**src/rtl/zigbee_pad_arbiter.sv**
```systemverilog
// Pad-mux arbiter: shares one pad bus among N_REQ requesters with round-robin
// selection, bounded ownership and settle (guard) cycles on every select change.
module zigbee_pad_arbiter #(
  parameter int N_REQ    = 4,
  parameter int SEL_W    = (N_REQ > 2) ? $clog2(N_REQ) : 1,
  parameter int IN_W     = 22,
  parameter int OUT_W    = 18,
  parameter int GUARD    = 2,
  parameter int MAX_HOLD = 64
) (
  input  logic                   clk_i,
  input  logic                   rst_i,
  input  logic [N_REQ-1:0]       req_i,
  input  logic [N_REQ*OUT_W-1:0] data_i,
  input  logic [IN_W-1:0]        pad_in_i,
  output logic [N_REQ-1:0]       gnt_o,
  output logic [SEL_W-1:0]       sel_o,
  output logic [OUT_W-1:0]       pad_out_o,
  output logic [IN_W-1:0]        in_o,
  output logic [N_REQ-1:0]       in_vld_o,
  output logic                   busy_o
);

  localparam logic [1:0] ST_IDLE  = 2'd0;
  localparam logic [1:0] ST_GUARD = 2'd1;
  localparam logic [1:0] ST_OWN   = 2'd2;

  localparam int HOLD_W = (MAX_HOLD > 0) ? $clog2(MAX_HOLD + 1) : 1;
  localparam logic [HOLD_W-1:0] HOLD_MAX   = HOLD_W'(MAX_HOLD);
  localparam logic [3:0]        GUARD_INIT = (GUARD > 0) ? 4'(GUARD - 1) : 4'd0;
  localparam logic [SEL_W-1:0]  LAST_SEL   = SEL_W'(N_REQ - 1);
  localparam logic [N_REQ-1:0]  ONE_HOT0   = N_REQ'(1);

  logic [1:0]        state_reg;
  logic [N_REQ-1:0]  gnt_reg;
  logic [SEL_W-1:0]  sel_reg;
  logic [SEL_W-1:0]  ptr_reg;
  logic [HOLD_W-1:0] hold_reg;
  logic [3:0]        guard_reg;

  logic [SEL_W-1:0]  win_next;
  logic              win_found;
  logic [SEL_W-1:0]  ptr_next;
  logic              preempt;
  logic [OUT_W-1:0]  slice [N_REQ];

  // Round-robin search: first asserted request at or after the pointer, wrapping.
  always_comb begin
    win_next  = '0;
    win_found = 1'b0;
    for (int off = 0; off < N_REQ; off++) begin
      for (int k = 0; k < N_REQ; k++) begin
        if (!win_found && req_i[k] && (((k - off + N_REQ) % N_REQ) == int'(ptr_reg))) begin
          win_next  = SEL_W'(k);
          win_found = 1'b1;
        end
      end
    end
  end

  // Pointer moves just past the owner on release; another requester waiting at
  // saturation forces the owner off the bus.
  always_comb begin
    ptr_next = (sel_reg == LAST_SEL) ? '0 : sel_reg + 1'b1;
    preempt  = (MAX_HOLD != 0) && (hold_reg == HOLD_MAX) && (|(req_i & ~gnt_reg));
  end

  // Arbitration state machine; async reset returns everything to an idle, ungranted bus.
  always_ff @(posedge clk_i or posedge rst_i) begin
    if (rst_i) begin
      state_reg <= ST_IDLE;
      gnt_reg   <= '0;
      sel_reg   <= '0;
      ptr_reg   <= '0;
      hold_reg  <= '0;
      guard_reg <= '0;
    end else begin
      case (state_reg)
        ST_IDLE: begin
          if (win_found) begin
            sel_reg <= win_next;
            if ((win_next != sel_reg) && (GUARD > 0)) begin
              state_reg <= ST_GUARD;
              guard_reg <= GUARD_INIT;
            end else begin
              state_reg <= ST_OWN;
              gnt_reg   <= ONE_HOT0 << win_next;
              hold_reg  <= '0;
            end
          end
        end
        ST_GUARD: begin
          if (!req_i[sel_reg]) begin
            // Requester gave up while pads settled: no grant, pointer untouched.
            state_reg <= ST_IDLE;
          end else if (guard_reg == 4'd0) begin
            state_reg <= ST_OWN;
            gnt_reg   <= ONE_HOT0 << sel_reg;
            hold_reg  <= '0;
          end else begin
            guard_reg <= guard_reg - 1'b1;
          end
        end
        ST_OWN: begin
          if (!req_i[sel_reg] || preempt) begin
            state_reg <= ST_IDLE;
            gnt_reg   <= '0;
            ptr_reg   <= ptr_next;
          end else if (hold_reg != HOLD_MAX) begin
            hold_reg <= hold_reg + 1'b1;
          end
        end
        default: begin
          state_reg <= ST_IDLE;
          gnt_reg   <= '0;
        end
      endcase
    end
  end

  for (genvar gi = 0; gi < N_REQ; gi++) begin : g_slice
    assign slice[gi] = data_i[gi*OUT_W +: OUT_W];
  end

  // Only the owner's data reaches the pads; zero otherwise (including in reset).
  assign pad_out_o = (state_reg == ST_OWN) ? slice[sel_reg] : '0;
  assign in_o      = pad_in_i;
  assign gnt_o     = gnt_reg;
  assign in_vld_o  = gnt_reg;
  assign sel_o     = sel_reg;
  assign busy_o    = (state_reg != ST_IDLE);

endmodule

```
**config.mk**
```make
export PLATFORM = ihp-sg13g2
export DESIGN_NAME = zigbee_pad_arbiter
export DESIGN_NICKNAME = d
export VERILOG_FILES = /design/src/rtl/zigbee_pad_arbiter.sv
export SDC_FILE = /design/constraint.sdc
export NUM_CORES = 1
export LEC_CHECK = 0
export BUFFER_PORTS_ARGS = -buffer_cell sg13g2_buf_4
export CAP_MARGIN = 40
export CORE_UTILIZATION = 48
export DETAILED_ROUTE_END_ITERATION = 7
export GPL_TIMING_DRIVEN = 0
export PLACE_DENSITY = 0.88
export SLEW_MARGIN = 20
export SYNTH_ARGS = -nofsm -noshare
export SYNTH_HDL_FRONTEND = slang
export SYNTH_SLANG_ARGS = --single-unit
```
**constraint.sdc**
```tcl
create_clock -name clk_i -period 4.3 [get_ports clk_i]
set_input_delay 0 -clock clk_i [delete_from_list [all_inputs] [get_ports clk_i]]
set_output_delay 0 -clock clk_i [all_outputs]
set_load 0.02 [all_outputs]
```
**ihp-sg13g2_excerpts/config.mk**
```make
# From ihp-sg13g2/config.mk (excerpt)
# A value set with ?= is a default, which the design's own settings replace.
export DONT_USE_CELLS += \
sg13g2_lgcp_1 \
sg13g2_sighold \
sg13g2_slgcp_1 \
sg13g2_dfrbp_2
export IO_PLACER_V ?= Metal2
export IO_PLACER_H ?= Metal3
export CORE_MARGIN ?= 17.5
export PLACE_DENSITY ?= 0.65
export MIN_ROUTING_LAYER    ?= Metal2
export MAX_ROUTING_LAYER    ?= Metal5
```
**ihp-sg13g2_excerpts/tech.lef**
```lef
# From ihp-sg13g2/lef/sg13g2_tech.lef (excerpt)
LAYER Metal1
  TYPE ROUTING ;
  DIRECTION HORIZONTAL ;
  PITCH 0.42 ;
  WIDTH 0.16 ;
END Metal1
LAYER Metal2
  TYPE ROUTING ;
  DIRECTION VERTICAL ;
  PITCH 0.48 ;
  WIDTH 0.20 ;
END Metal2
LAYER Metal3
  TYPE ROUTING ;
  DIRECTION HORIZONTAL ;
  PITCH 0.42 ;
  WIDTH 0.20 ;
END Metal3
LAYER Metal4
  TYPE ROUTING ;
  DIRECTION VERTICAL ;
  PITCH 0.48 ;
  WIDTH 0.20 ;
END Metal4
LAYER Metal5
  TYPE ROUTING ;
  DIRECTION HORIZONTAL ;
  PITCH 0.42 ;
  WIDTH 0.20 ;
END Metal5
# From ihp-sg13g2/lef/sg13g2_stdcell.lef (excerpt)
SITE CoreSite
  CLASS CORE ;
  SIZE 0.48 BY 3.78 ;
END CoreSite
```
**ihp-sg13g2_excerpts/setRC.tcl**
```tcl
# From ihp-sg13g2/setRC.tcl (excerpt)
# kohm/um and pF/um, for estimates until the routed wires are extracted.
set_layer_rc -layer Metal2 -resistance 2.53519E-03 -capacitance 1.69121E-04
set_layer_rc -layer Metal3 -resistance 1.54329E-03 -capacitance 1.82832E-04
set_layer_rc -layer Metal4 -resistance 6.31424E-04 -capacitance 1.66454E-04
set_layer_rc -layer Metal5 -resistance 6.84051E-04 -capacitance 8.57431E-05
set_wire_rc -signal -resistance 2.07259E-03 -capacitance 1.73072E-04
set_wire_rc -clock -resistance 2.48603E-03 -capacitance 1.44812E-04
```
**ihp-sg13g2_excerpts/cells.lib**
```liberty
/* Parts of the Liberty data used for synthesis and timing (excerpt, values as in the source).
   Cells: for some kinds of gate, the type with the most total area after synthesis of the first
   run. It also covers part of the worst setup path after synthesis of the first run. Some of that
   path's arcs have their delay table, in full. Further tables are examples, with their first few
   index points only. Other cells, attributes and tables are omitted. */
/* ihp-sg13g2/lib/sg13g2_stdcell_typ_1p20V_25C.lib */
library (sg13g2_stdcell_typ_1p20V_25C) {
  delay_model : table_lookup;
  capacitive_load_unit (1,pf);
  leakage_power_unit : "1pW";
  time_unit : "1ns";
  voltage_unit : "1V";
  nom_temperature : 25;
  nom_voltage : 1.2;
  operating_conditions (sg13g2_stdcell_typ_1p20V_25C) {
    process : 1;
    temperature : 25;
    voltage : 1.2;
  }
  lu_table_template (TIMING_DELAY_7x7ds1) {
    variable_1 : input_net_transition;
    variable_2 : total_output_net_capacitance;
  }
  power_lut_template (passive_POWER_7x1ds1) {
    variable_1 : input_transition_time;
  }
  cell (sg13g2_buf_1) {
    area : 7.2576;
    cell_leakage_power : 110.317;
    pin (X) {
      direction : "output";
      function : "A";
      timing () {
        related_pin : "A";
        timing_sense : positive_unate;
        timing_type : combinational;
        cell_rise (TIMING_DELAY_7x7ds1) {
          index_1 ("0.0186, 0.0966, 0.174, 0.3294, 0.6408, 1.263, 2.5074");
          index_2 ("0.001, 0.0234, 0.039, 0.0648, 0.108, 0.18, 0.3");
          values ( \
            "0.0497009, 0.115315, 0.158891, 0.230819, 0.350969, 0.551218, 0.884669", \
            "0.0829743, 0.149228, 0.192875, 0.26469, 0.385024, 0.585176, 0.91895", \
            "0.103788, 0.170779, 0.214343, 0.286279, 0.406452, 0.606907, 0.940268", \
            "0.132908, 0.202704, 0.246186, 0.317797, 0.437829, 0.63809, 0.971759", \
            "0.172056, 0.249008, 0.292117, 0.363637, 0.483223, 0.683356, 1.01661", \
            "0.224761, 0.315172, 0.358203, 0.429152, 0.5489, 0.747993, 1.08054", \
            "0.295565, 0.406667, 0.45348, 0.525325, 0.64542, 0.845755, 1.1786" \
          );
        }
      }
    }
    pin (A) {
      direction : "input";
      capacitance : 0.00226339;
    }
  }
  cell (sg13g2_dfrbpq_1) {
    area : 48.9888;
    cell_leakage_power : 510.516;
    pin (Q) {
      direction : "output";
      function : "IQ";
    }
    pin (CLK) {
      direction : "input";
      capacitance : 0.00276968;
      internal_power () {
        rise_power (passive_POWER_7x1ds1) {
          index_1 ("0.0186, 0.0966");
          values ( \
            "0.0110468, 0.0106605" \
          );
        }
      }
    }
    pin (D) {
      direction : "input";
      capacitance : 0.00141962;
    }
    pin (RESET_B) {
      direction : "input";
      capacitance : 0.00508666;
    }
    ff (IQ,IQN) {
      clear : "RESET_B'";
      clocked_on : "CLK";
      next_state : "D";
    }
  }
  cell (sg13g2_inv_1) {
    area : 5.4432;
    pin (Y) {
      direction : "output";
      function : "!(A)";
      timing () {
        related_pin : "A";
        timing_sense : negative_unate;
        timing_type : combinational;
        cell_fall (TIMING_DELAY_7x7ds1) {
          index_1 ("0.0186, 0.0966, 0.174, 0.3294, 0.6408, 1.263, 2.5074");
          index_2 ("0.001, 0.0234, 0.039, 0.0648, 0.108, 0.18, 0.3");
          values ( \
            "0.0198838, 0.0721482, 0.106608, 0.163526, 0.258838, 0.417664, 0.68239", \
            "0.0396842, 0.11785, 0.155482, 0.21366, 0.309006, 0.467732, 0.732414", \
            "0.0504068, 0.151895, 0.196172, 0.259858, 0.357974, 0.517016, 0.781368", \
            "0.0639681, 0.20284, 0.259958, 0.33725, 0.447722, 0.613551, 0.87889", \
            "0.0825663, 0.278092, 0.355484, 0.457674, 0.59548, 0.788178, 1.07181", \
            "0.10692, 0.382434, 0.493138, 0.633677, 0.820791, 1.06594, 1.40599", \
            "0.138582, 0.518518, 0.678865, 0.883179, 1.1421, 1.4823, 1.92415" \
          );
        }
      }
    }
    pin (A) {
      direction : "input";
      capacitance : 0.00286745;
    }
  }
  cell (sg13g2_mux4_1) {
    area : 38.1024;
    cell_leakage_power : 464.975;
    pin (X) {
      direction : "output";
      function : "(A0*(!S0*!S1))+(A1*(S0*!S1))+(A2*(!S0*S1))+(A3*(S0*S1))";
    }
    pin (A0) {
      direction : "input";
      capacitance : 0.0027824;
    }
    pin (A1) {
      direction : "input";
      capacitance : 0.00275974;
    }
    pin (A2) {
      direction : "input";
      capacitance : 0.00278105;
    }
    pin (A3) {
      direction : "input";
      capacitance : 0.00284281;
    }
    pin (S0) {
      direction : "input";
      capacitance : 0.00824878;
    }
    pin (S1) {
      direction : "input";
      capacitance : 0.00501805;
    }
  }
}
```
* After elaboration in Yosys (flattened, before gate mapping) *
Index checks and enable logic that the tools add are counted.

storage, ports and cells
  bits in registers = 21
  word-level logic and storage cells = 159
  memories kept = 0
  input port bits = 100
  bits in latches = 0
  memory bits (read-only) = 0
  output and inout port bits = 51
  memory bits (writable) = 0

cells by class
  magnitude comparators = 2
  shift operators = 2
  reduce and logical (&&, ||, !) cells = 62
  muxes and demuxes = 62
  div/mod/pow operators = 0
  bitwise gates (word level) = 3
  eq/ne operators = 19
  multipliers = 0
  $add $sub $neg = 3

operator list
  kind                                                               count
  18-bit two-way mux                                                 3
  7-bit two-way mux                                                  6
  2-bit two-way mux                                                  20
  18-bit binary-select mux with 2-bit select                         1
  4-bit two-way mux                                                  9
  1-bit logical AND                                                  32
  7-bit case mux with 3 select lines                                 1
  1-bit two-way mux                                                  18
  2-bit inequality test, second input constant                       9
  1-bit zero test                                                    16
  4-bit case mux with 3 select lines                                 1
  5-bit AND reduction                                                2
  4-bit case mux with 2 select lines                                 1
  1-bit by 2-bit << shifter with 4-bit output, first input constant  2
  7-bit by 1-bit adder with 7-bit output, second input constant      1
  7-bit equality test, second input constant                         1
  7-bit inequality test, second input constant                       1
  7-bit AND reduction                                                1
  2-bit case mux with 3 select lines                                 1
  4-bit bitwise AND                                                  1
  2-bit equality test, first input constant                          2
  2-bit equality test, second input constant                         2
  2-bit zero test                                                    2
  4-bit zero test                                                    1
  other kinds (17)                                                   19

* Depth between registers and ports, before layout *
Gate-level depths: netlist of the first run.

  word-level depth = 67
  mapped depth = 7
  depth with buffers taken out = 7

* Worst setup path before layout of the first run *
No wires, ideal clock.

  path kind = reg2reg
  from = reg sel_reg[0], in the netlist sel_o[0]
  to = reg gnt_reg[0], in the netlist gnt_o[0]
  arrival = 1381 ps
  period minus slack after synthesis = 1504 ps
  path buffers = 1
  cell stages (with the launch flop) = 7
  setup time = 122 ps
  setup slack = 2796 ps
  cell sequence = dfrbpq_1 > buf_1 > inv_1 > o21ai_1 > nand4_1 > a221oi_1 > mux2_1

on the way
  longest elaborated chain between the ends = 6
  elaborated cells between the ends (all ways) = 13
  classes of those cells = 4 x eq/ne; 1 x shift; 5 x mux; 3 x reduce/logical

RTL lines
  what                                       line     text
  start: declaration                         36       logic [SEL_W-1:0] sel_reg;
  start signal: assignment                   81       sel_reg <= win_next;
  1-bit binary-select mux with 2-bit select  93, 105
  1-bit two-way mux (implied by the code)    93, 105
  1-bit zero test                            105      if (!req_i[sel_reg] || preempt) begin
  1-bit logical OR                           105
  2-bit inequality test (no source line)     -
  5-bit AND reduction (no source line)       -
  end signal: assignment                     87       gnt_reg <= ONE_HOT0 << win_next;
  end signal: assignment                     98       gnt_reg <= ONE_HOT0 << sel_reg;
  end: declaration                           35       logic [N_REQ-1:0] gnt_reg;

Parallel ways exist; a longest one is shown, timed or not. The select of a mux whose other input is x is not followed.
A chain may end at the register's enable or synchronous reset.

* Worst setup path after layout of the first run *
  from = reg ptr_reg[1]
  to = reg gnt_reg[2], in the netlist gnt_o[2]

on the way
  longest elaborated chain between the ends = 67
  elaborated cells between the ends (all ways) = 89
  classes of those cells = 6 x eq/ne; 1 x shift; 34 x mux; 48 x reduce/logical

RTL lines
  what                                         line  text
  start: declaration                           37    logic [SEL_W-1:0] ptr_reg;
  start signal: assignment                     108   ptr_reg <= ptr_next;
  2-bit zero test                              53    if (!win_found && req_i[k] && (((k - off + N_REQ) % N_REQ) == int'(ptr_reg))) begin
  1-bit logical AND                            53
  1-bit two-way mux                            53
  1-bit zero test                              53
  1-bit logical AND (2 in a row)               53
  1-bit two-way mux                            53
  1-bit zero test                              53
  1-bit logical AND (2 in a row)               53
  [... 48 more ...]                            -
  1-bit two-way mux                            53
  1-bit zero test                              53
  1-bit logical AND (2 in a row)               53
  2-bit two-way mux                            53
  1-bit by 2-bit << shifter with 4-bit output  87
  4-bit two-way mux                            82    if ((win_next != sel_reg) && (GUARD > 0)) begin
  4-bit two-way mux                            80    if (win_found) begin
  4-bit case mux with 3 select lines           78    case (state_reg)

Parallel ways exist; a longest one is shown, timed or not. The select of a mux whose other input is x is not followed.

* The excerpt's cells in the synthesized netlist of the first run *
instances and area
  library cell      count  total area (µm²)
  dfrbpq_1          21     1028.8
  mux4_1            19     723.9
  buf_1             36     261.3
  inv_1             18     98.0
  other types (20)  137    1326.1
  all cells         231    3438.0

* Cell delays on the worst setup path before layout of the first run *
No wires, ideal clock.

launch
  path kind = reg2reg
  launch clock arrival = 0.0000 ns

arc by arc
  library cell  pins      edge in and out  slew at the input (ns)  fanout  output load (pF)  arc delay (ns)
  dfrbpq_1      CLK to Q  rise to rise     0.0000                  2       0.0223            0.2092
  buf_1         A to X    rise to rise     0.0989                  7       0.0421            0.2020
  inv_1         A to Y    rise to fall     0.1792                  4       0.0115            0.0989
  o21ai_1       B1 to Y   fall to rise     0.0709                  1       0.0031            0.0508
  nand4_1       C to Y    rise to fall     0.0786                  6       0.0180            0.2360
  a221oi_1      A2 to Y   fall to rise     0.2290                  4       0.0204            0.3602
  mux2_1        S to X    rise to fall     0.3246                  1       0.0014            0.2241

at the end point
  arrival = 1.3814 ns
  required time = 4.1778 ns
  setup slack = 2.7964 ns

==> summary.md, run 1 <==
| Metric | Value |
|---|---|
| Status | completed |
| Vias in the first global route | 2192 |
| Peak supply drop | between 2 and 2.5 mV |
| DR vias/cell | a little under 6 |
| Post-DP HPWL | 9668 um |
| Final Max Slew Viols | 0 |
| Post-place setup slack | roughly 2.5 ns |
| Routed WL | 11170 um |
| Core area | approximately 7000 sq um |
| Internal power | between 0.0008 and 0.0009 W |
| Die span in x | about 120 um |
| Min-delay worst type | input pin to primary output |
| Final Hold Viols | 0 |
| Global-route wire length before repair | 15900 um |
| Metal4 wire length | roughly 370 um |
| H-tree levels | 2 |
| Layout cell share with drive strength beyond 1 | a little over a third |
| Nets | 478 |
| Hold buffer count at cts | 0 |
| Syn_area_per_cell | ~15 sq um |
| Die area | roughly 14000 sq um |
| Overall Global Routing Usage | a little over 10% |
| Endpoints failing setup | 0 |
| Netlist Area Pre-Place | around 3400 sq um |
| Maximum clock path buffer count | 2 |
| Critical Path RT | around 4.4 ns |
| Logic pwr share | 60.7% |
| ANT cells | 0 |
| Arrival time worst endpoint | ~1.9 ns |
| Seq/Total Area, Yosys | approximately 30% |
| Via count | around 2200 |
| Sequential power share | around a third |
| Largest fanout on the critical path | 6 |
| TritonRoute pass-1 iters | 4 |
| Total negative slack | 0 ns |
| Initial Util | 49.22% |
| Area grow syn2layout | 59.16% |
| Clock Latency Late Sink | about 0.19 ns |
| Min cycle time layout | between 1.5 and 2 ns |
| Total CTS buffers | 5 |
| Setup WS post-layout | between 2 and 2.5 ns |
| CTS sink count | 21 |
| Max reg flops | 7 |
| Clock power share | about 7.3% |
| Hold Startpoint | pad_in_i[13] |
| Worst R2R Setup Slack | approximately 2.5 ns |
| Root Buffer | buf_4 |
| Worst-Margin Slew | about 0.46 ns |
| Die height | ~120 um |
| Synth warnings | 1 |
| Number of port buffers | between 100 and 150 |
| Critical path startpoint | ptr_reg[1]$_DFFE_PP0P_ |
| Most frequent cells in the layout | 133 x buf_4, 48 x buf_1, 23 x and2_1, 21 x inv_1, 21 x dfrbpq_1 |
| DRT iter0 DRCs | 104 |
| CP Launch Type | flop |
| Clock-pin slew on the worst setup and hold paths | 0.05 ns |
| RSZ-0062 raised after global routing | no |
| Final ANT Viol Nets | 0 |
| GPL Wtd Cong | 0.5600 |
| Crit Reg-Reg Startpoint | ptr_reg[1]$_DFFE_PP0P_ |
| CP Capture Type | flop |
| Tap cells | 0 |
| Post-CTS resize count | 0 |
| Max-fanout violation count | 0 |
| Routed wl Metal3 | 3930 um |
| Initial antenna violation count | 0 |
| Switching power share of the total | 35.67% |
| DRT Metal2 WL | 6834 um |
| Synthesized flop and latch total | 21 |
| FP Rows | 22 |
| Number of library cell types mapped by synthesis | 24 |
| Largest net degree at the start of global routing | 9 |
| GR Overflow Total | 0 |
| Leak | ~140 nW |
| Fmax | around 550 MHz |
| Post-CTS Repair Setup Buffers | 0 |
| Most common cell after layout, fill and taps aside | buf_4 |
| Syn Nets | 331 |
| Pwr/cell area | about 230 nW/um^2 |
| DR WL/cell | around 29 um |
| Crit path kind | flop to flop |
| Slew margin rel. | between 80% and 90% |
| Syn Inst Count | 231 |
| NetSw | about 0.00045 W |
| Layout Skew | 0.002695 ns |
| Ys flop type | dfrbpq_1 |
| CTS tree | built |
| Final cycle utilization of the critical path | approximately 43% |
| DR DRC count | 0 |
| # IOs | 151 |
| Number of max-cap violations | 0 |
==> Yosys cell counts, types with 3 or more instances <==
library cell	count	area, sq um
inv_1	18	97.98
a21oi_1	15	136.1
a221oi_1	4	58.06
o21ai_1	18	163.3
buf_1	36	261.3
a22oi_1	7	75.94
dfrbpq_1	21	1029
nor2_1	15	108.9
mux2_1	4	72.58
nand3b_1	5	63.50
nand3_1	7	63.50
nor2b_1	7	63.50
mux4_1	19	723.9
nand4_1	3	32.66
and2_1	23	208.7
nand2_1	13	94.35
nor4_1	6	65.32
==> per-stage QoR <==
stage	total power (W)	cell area (sq um)	hold slack [ns]	instances	util (%)
after floorplan	0.0009007	3438	0.09140	231	-
after CTS	0.001258	5472	0.1326	379	78.34
final	0.001259	5472	0.1317	379	78.34
after global routing	0.001325	5472	0.1357	379	78.34
after global placement	0.001130	5296	0.1314	359	75.82
after detailed placement	0.001163	5383	0.1318	371	77.06
==> worst max-delay path: stages (launching register included) <==
cell,delay [ns]
dfrbpq_1,0.23
nand2_1,0.07
a221oi_1,0.24
or3_1,0.14
nand4_1,0.29
a221oi_1,0.49
mux2_1,0.25
==> power groups by stage <==
stage	Clock (W)	Sequential [W]	Combinational, W
6_report	0.0000920	0.000403	0.000764
3_3_place_gp	0	0.000405	0.000725
3_5_place_dp	0	0.000406	0.000756
4_1_cts	0.0000930	0.000403	0.000762
2_1_floorplan	0	0.000408	0.000493
5_1_grt	0.000101	0.000410	0.000814
==> routing by layer <==
layer | vias up | part of all wire [%] | global-route usage [%]
Metal3 | 78 | 35 | 13.33
Metal1 | 1137 | - | -
Metal2 | 990 | 61 | 30.13
Metal5 | - | 0.26 | 0
Metal4 | 2 | 3.3 | 0
==> logic make-up after synthesis <==
| kind of cell | share of synthesized area, % |
|---|---|
| simple gates | 23.43 |
| buf+inv | 10.45 |
| compound gates | 12.61 |
| mux | 23.17 |
| flops | 29.92 |
| xor+xnor | 0.4222 |
==> worst paths after layout <==
check,to,cells past startpoint
setup / recovery,gnt_o[2]$_DFFE_PP0P_,6
hold reg to reg,hold_reg[6]$_DFFE_PP0P_,2
setup reg to reg,gnt_o[2]$_DFFE_PP0P_,6
hold / removal,in_o[13],2
min in group asynchronous,guard_reg[0]$_DFFE_PP0P_,3
max in group asynchronous,ptr_reg[1]$_DFFE_PP0P_,4
==> area by class of cell <==
| type | count | area, sq um |
|---|---|---|
| multi-input combinational | 156 | 2050 |
| clock buffer | 5 | 72.58 |
| fill | 307 | 1513 |
| inverter | 18 | 97.98 |
| buffer | 36 | 261.3 |
| sequential | 21 | 1029 |
| timing repair buffer | 140 | 1945 |
| clock inverter | 3 | 16.33 |
No activity file was read; power rests on OpenSTA's default activity.
==> run 2, diff against run 1 <==
- CORE_UTILIZATION: 48 -> 44
- PLACE_DENSITY: 0.88 -> 0.82
- clock period: 4.3 -> 1.7 ns (I/O delays scaled with it)
==> run 2 against run 1 <==
Combinational power rose to 2.6 times the previous value. Sequential power rose to 2.5 times the previous value. Critical path type is now flop to primary output. Cell count up 1.3%. Global-route usage fell by 0.71 points. Critical path depth stayed put. Wire length fell by 1.5%. Critical endpoint is now pad_out_o[9]. First-iteration DRC count decreased by 50%. Via count fell by 1.4%. Clock power increased to 2.5 times the previous value.
==> summary.md, run 2 (same netlist as run 1, synthesis figures left out) <==
| Metric | Value |
|---|---|
| Hold Startpoint | pad_in_i[16] |
| WHS Endpoint | in_o[16] |
| Min-delay worst type | input pin to primary output |
| Hold WS | 0.1312 ns |
| Metal4 wire length | ~240 um |
| Leak | 179.4 nW |
| Most frequent cells in the layout | 134 x buf_4, 50 x buf_1, 23 x and2_1, 21 x inv_1, 21 x dfrbpq_1 |
| Fmax | around 640 MHz |
| Critical Path Most Common Cell | buf_1 |
| Arrival time worst endpoint | 1.56 ns |
| Clock-pin slew on the worst setup and hold paths | approximately 0.05 ns |
| Post-DP HPWL | 9554 um |
| H-tree levels | 2 |
| Maximum clock path buffer count | 2 |
| Core area | 7637 sq um |
| Most common cell after layout, fill and taps aside | buf_4 |
| CTS tree | built |
| Die height | 123.4 um |
| Power, Total | 0.003239 W |
| DRT iter0 DRCs | 52 |
| Largest net degree at the start of global routing | 9 |
| Critical Path RT | 1.70 ns |
| Initial Util | about 45% |
| Largest fanout on the critical path | 8 |
| ANT cells | 0 |
| Max reg flops | 7 |
| # IOs | ~150 |
| Peak supply drop | roughly 6.3 mV |
| Die area | roughly 15000 sq um |
| Tap cells | 0 |
| Initial antenna violation count | 0 |
| Routed wl Metal3 | 4113 um |
| Overall Global Routing Usage | under 10% |
| Layout Skew | ~0.007 ns |
| Crit path kind | flop to primary output |
| Global-route wire length before repair | ~16000 um |
| Total negative slack | 0 ns |
| DR WL/cell | between 20 and 30 um |
| Placed instance area | 5383 sq um |
| Slew margin rel. | around 83% |
| Final Instance Area | 5525 sq um |
| Number of port buffers | between 100 and 150 |
| CP Launch Type | flop |
| FP Rows | 23 |
| GR Overflow Total | 0 |
| TritonRoute pass-1 iters | 4 |
| CP max stage cell | mux4_1 |
| Hold buffer count at cts | 0 |
| DRT Metal2 WL | between 6000 and 7000 um |
| Number of max-cap violations | 0 |
| CP peak stage delay | 0.31 ns |
| Status | completed |
| Nets | 483 |
| Clock Latency Late Sink | between 0.15 and 0.2 ns |
| CTS sink count | 21 |
| CP Capture Type | primary output |
| GPL Wtd Cong | roughly 0.56 |
| Min cycle time layout | approximately 1.6 ns |
| Endpoints failing setup | 0 |
| RSZ-0062 raised after global routing | no |
| Routed WL | 10990 um |
| Via count | about 2200 |
| Final cycle utilization of the critical path | between 90 and 100% |
| WHS Path Cells | 2 |
| DR vias/cell | roughly 5.7 |
| Max-fanout violation count | 0 |
| Vias in the first global route | roughly 2200 |
| Layout cell share with drive strength beyond 1 | between 30% and 40% |
| Pwr/cell area | between 500 and 600 nW/um^2 |
| Die span in x | between 100 and 150 um |
| FF-to-FF path depth | 7 |
| Root Buffer | buf_4 |
| Final ANT Viol Nets | 0 |
| CP Cell Sequence | buf_1, buf_1, buf_1, mux4_1, and2_1, buf_4 |
| R2R Path End | hold_reg[1]$_DFFE_PP0P_ |
| Final Max Slew Viols | 0 |
| Worst-Margin Slew | 0.4347 ns |
| DR DRC count | 0 |
| Total CTS buffers | 5 |
| Area grow syn2layout | 60.69% |
| Final Hold Viols | 0 |
| Crit Reg-Reg Startpoint | sel_o[1]$_DFFE_PP0P_ |
| Worst R2R Setup Slack | 0.17 ns |
==> run 2: worst max path at each step <==
stage | from | end | cells past startpoint
after floorplan | sel_o[0]$_DFFE_PP0P_ | gnt_o[0]$_DFFE_PP0P_ | 6
after global placement | ptr_reg[1]$_DFFE_PP0P_ | gnt_o[1]$_DFFE_PP0P_ | 6
after detailed placement | ptr_reg[1]$_DFFE_PP0P_ | gnt_o[2]$_DFFE_PP0P_ | 6
after CTS | ptr_reg[1]$_DFFE_PP0P_ | hold_reg[3]$_DFFE_PP0P_ | 6
after global routing | sel_o[0]$_DFFE_PP0P_ | pad_out_o[9] | 6
final | sel_o[0]$_DFFE_PP0P_ | pad_out_o[9] | 6
==> run 2: power by group <==
group,internal (W),switching [W]
logic,0.00106,0.000928
clock network,0.000114,0.000117
registers,0.000917,0.000105
total,0.00209,0.00115
==> run 2: area by class of cell <==
class / count / area (sq um)
Buffer: 36 / 261.3
Multi-Input combinational cell: 156 / 2056
Sequential cell: 21 / 1029
Clock buffer: 5 / 72.58
Timing Repair Buffer: 145 / 1992
Clock inverter: 3 / 16.33
Fill cell: 367 / 2112
Inverter: 18 / 97.98
==> run 2: what timing repair did <==
| action | 4_1_cts | 5_1_grt |
|---|---|---|
| resized for setup | 1 | 1 |
| endpoints found under the hold margin | 0 | 0 |
| pin swaps | 1 | 0 |
| setup buffers | 1 | 4 |
| endpoints found under the setup margin | 5 | 10 |
==> run 2: metal layers <==
layer	global-route usage, %	up-vias	share of wire, %
Metal1	-	1146	-
Metal2	27.37	988	60
Metal3	13.04	41	37
Metal4	0	0	2.2
Metal5	0	-	0
==> run 2: stage by stage <==
stage / utilization [%] / setup WS, ns / std cells
3_3_place_gp: 69.35 / -0.04944 / 359
6_report: 72.35 / 0.1403 / 384
3_5_place_dp: 70.49 / -0.1064 / 371
5_1_grt: 72.35 / 0.02371 / 384
2_1_floorplan: - / 0.1964 / 231
4_1_cts: 71.80 / 0.08366 / 380
==> run 2: worst max-delay path: cells and delay by family, from the launching register on <==
family	cells	cell delay, ns
buf+inv	4	0.77
mux	1	0.31
flops	1	0.20
simple gates	1	0.09
==> run 3, diff against run 2 <==
--- a/config.mk
+++ b/config.mk
@@ -6,8 +6,8 @@
 export NUM_CORES = 1
 export LEC_CHECK = 0
-export BUFFER_PORTS_ARGS = -buffer_cell sg13g2_buf_4
 export CAP_MARGIN = 40
-export CORE_UTILIZATION = 44
+export CORE_UTILIZATION = 64
 export DETAILED_ROUTE_END_ITERATION = 7
+export DONT_BUFFER_PORTS = 1
 export GPL_TIMING_DRIVEN = 0
 export PLACE_DENSITY = 0.82
==> constraint.sdc (replaced) <==
create_clock -name clk_i -period 1.7 [get_ports clk_i]
set_input_delay 0.34 -clock clk_i [delete_from_list [all_inputs] [get_ports clk_i]]
set_output_delay 0.34 -clock clk_i [all_outputs]
set_load 0.02 [all_outputs]
==> run 3 against run 2 <==
Non-clock buffer count shrank 128. First-iteration DRC count grew to 3.3 times the previous value. Largest cell class is now multi-input gates. Maximum frequency shrank 4.4%.
==> summary.md, run 3 (same netlist as run 1, synthesis figures left out) <==
| Metric | Value |
|---|---|
| Status | completed |
| GPL Wtd Cong | between 0.5 and 0.6 |
| Pwr/cell area | approximately 780 nW/um^2 |
| Leak | ~110 nW |
| Largest net degree at the start of global routing | 9 |
| CP peak stage delay | between 0.2 and 0.3 ns |
| Fmax | around 610 MHz |
| Crit Reg-Reg Startpoint | sel_o[1]$_DFFE_PP0P_ |
| Min-delay worst type | flop to flop |
| Layout cell share with drive strength beyond 1 | a little under 8% |
| Peak supply drop | ~9.5 mV |
| Number of max-cap violations | 0 |
| Endpoints failing setup | 0 |
| Nets | ~360 |
| Clock-pin slew on the worst setup and hold paths | about 0.05 ns |
| WHS Path Cells | 2 |
| Total CTS buffers | 5 |
| Routed WL | 9191 um |
| Root Buffer | buf_4 |
| FP Rows | 19 |
| Crit path kind | flop to primary output |
| ANT cells | 0 |
| H-tree levels | 2 |
| Most frequent cells in the layout | 43 x buf_1, 22 x and2_1, 21 x inv_1, 20 x dfrbpq_1, 19 x mux4_1 |
| Die span in x | roughly 110 um |
| Max reg flops | 7 |
| FF-to-FF path depth | 7 |
| Max-fanout violation count | 0 |
| Number of port buffers | 0 |
| CTS sink count | 21 |
| Final cycle utilization of the critical path | a little over nine tenths |
| Die area | ~12000 sq um |
| Vias in the first global route | around 1800 |
| DR DRC count | 0 |
| Clock Latency Late Sink | roughly 0.20 ns |
| Via count | approximately 1800 |
| WHS Endpoint | hold_reg[6]$_DFFE_PP0P_ |
| CP Launch Type | flop |
| Area grow syn2layout | 8.127% |
| Post-DP HPWL | between 7000 and 8000 um |
| Hold buffer count at cts | 0 |
| Global-route wire length before repair | 14130 um |
| Critical Path RT | ~1.4 ns |
| Layout Skew | 0.006775 ns |
| Overall Global Routing Usage | a little over a tenth |
| Maximum clock path buffer count | 2 |
| R2R Path End | hold_reg[2]$_DFFE_PP0P_ |
| Final Hold Viols | 0 |
| Hold Startpoint | hold_reg[6]$_DFFE_PP0P_ |
| DRT iter0 DRCs | approximately 170 |
| Min cycle time layout | between 1.5 and 2 ns |
| Final ANT Viol Nets | 0 |
| Most common cell after layout, fill and taps aside | buf_1 |
| Die height | approximately 110 um |
| Worst-Margin Slew | a little under 0.5 ns |
| Arrival time worst endpoint | between 1 and 1.5 ns |
| CP Capture Type | primary output |
| Slew margin rel. | 80.69% |
| Worst R2R Setup Slack | around 0.09 ns |
| Final Max Slew Viols | 0 |
| Fillers | 251 |
| Initial antenna violation count | 0 |
| # IOs | ~150 |
| CP max stage cell | dfrbpq_1 |
| TritonRoute pass-1 iters | 4 |
| Initial Util | 65.62% |
| Placed instance area | between 3000 and 4000 sq um |
| Final Instance Area | 3718 sq um |
| Power, Total | between 0.002 and 0.003 W |
| Tap cells | 0 |
| DR WL/cell | about 36 um |
| CP Cell Sequence | buf_4, buf_1, buf_4, mux4_1, and2_1 |
| Core area | roughly 5200 sq um |
| Largest fanout on the critical path | 8 |
| GR Overflow Total | 0 |
| Critical Path Most Common Cell | buf_4 |
| DR vias/cell | 7.090 |
| CTS tree | built |
[run 3: final cells by class]
class | instances | area [sq um] | share of cell area, %
sequential | 21 | 1031 | 27.72
clock buffer | 5 | 72.58 | 1.952
buffer | 36 | 272.2 | 7.321
clock inverter | 3 | 16.33 | 0.4392
inverter | 18 | 97.98 | 2.635
multi-input combinational | 156 | 2061 | 55.44
timing repair buffer | 17 | 166.9 | 4.490
[run 3: worst max-delay path by stage]
stage,endpoint,start
after floorplan,gnt_o[0]$_DFFE_PP0P_,req_i[2]
after global placement,gnt_o[2]$_DFFE_PP0P_,req_i[2]
after detailed placement,gnt_o[2]$_DFFE_PP0P_,req_i[2]
after CTS,pad_out_o[17],state_reg[0]$_DFFE_PP0P_
after global routing,pad_out_o[17],state_reg[0]$_DFFE_PP0P_
final,pad_out_o[9],sel_o[0]$_DFFE_PP0P_
[run 3: repair_timing]
item                       CTS  global route
setup buffers                1             4
setup endpoints to repair   25            29
pin swaps                    1             0
cloned                       0             0
resized for setup            9             9
[run 3: per-stage QoR]
| step | setup TNS (ns) | util (%) | worst slack [ns] | cells | hold slack [ns] |
|---|---|---|---|---|---|
| floorplan | 0 | - | 0.05040 | 231 | 0.2767 |
| global placement | -1.208 | 65.62 | -0.2090 | 231 | 0.2944 |
| detailed placement | -2.068 | 67.28 | -0.2148 | 243 | 0.2971 |
| CTS | 0 | 69.74 | 0.01511 | 252 | 0.3108 |
| global route | -0.004941 | 70.95 | -0.002705 | 256 | 0.3331 |
| finish | 0 | 70.95 | 0.06875 | 256 | 0.3116 |
[run 3: per-layer routing]
layer   vias up  routed length (um)  global-route usage [%]
Metal5        -                   0                       0
Metal4        0                 289                       0
Metal3       65                3791                   15.07
Metal2      862                5111                   30.16
Metal1      888                   -                       -
[run 3: critical path, delay by kind of cell (launching register included)]
kind | cells | cell delay, ns
mux | 1 | 0.24
flops | 1 | 0.26
simple gates | 1 | 0.14
buf+inv | 3 | 0.45
[run 3: power by group]
part | switching, W | internal, W
clock network | 0.000119 | 0.000114
logic | 0.000817 | 0.000795
registers | 0.000146 | 0.000920
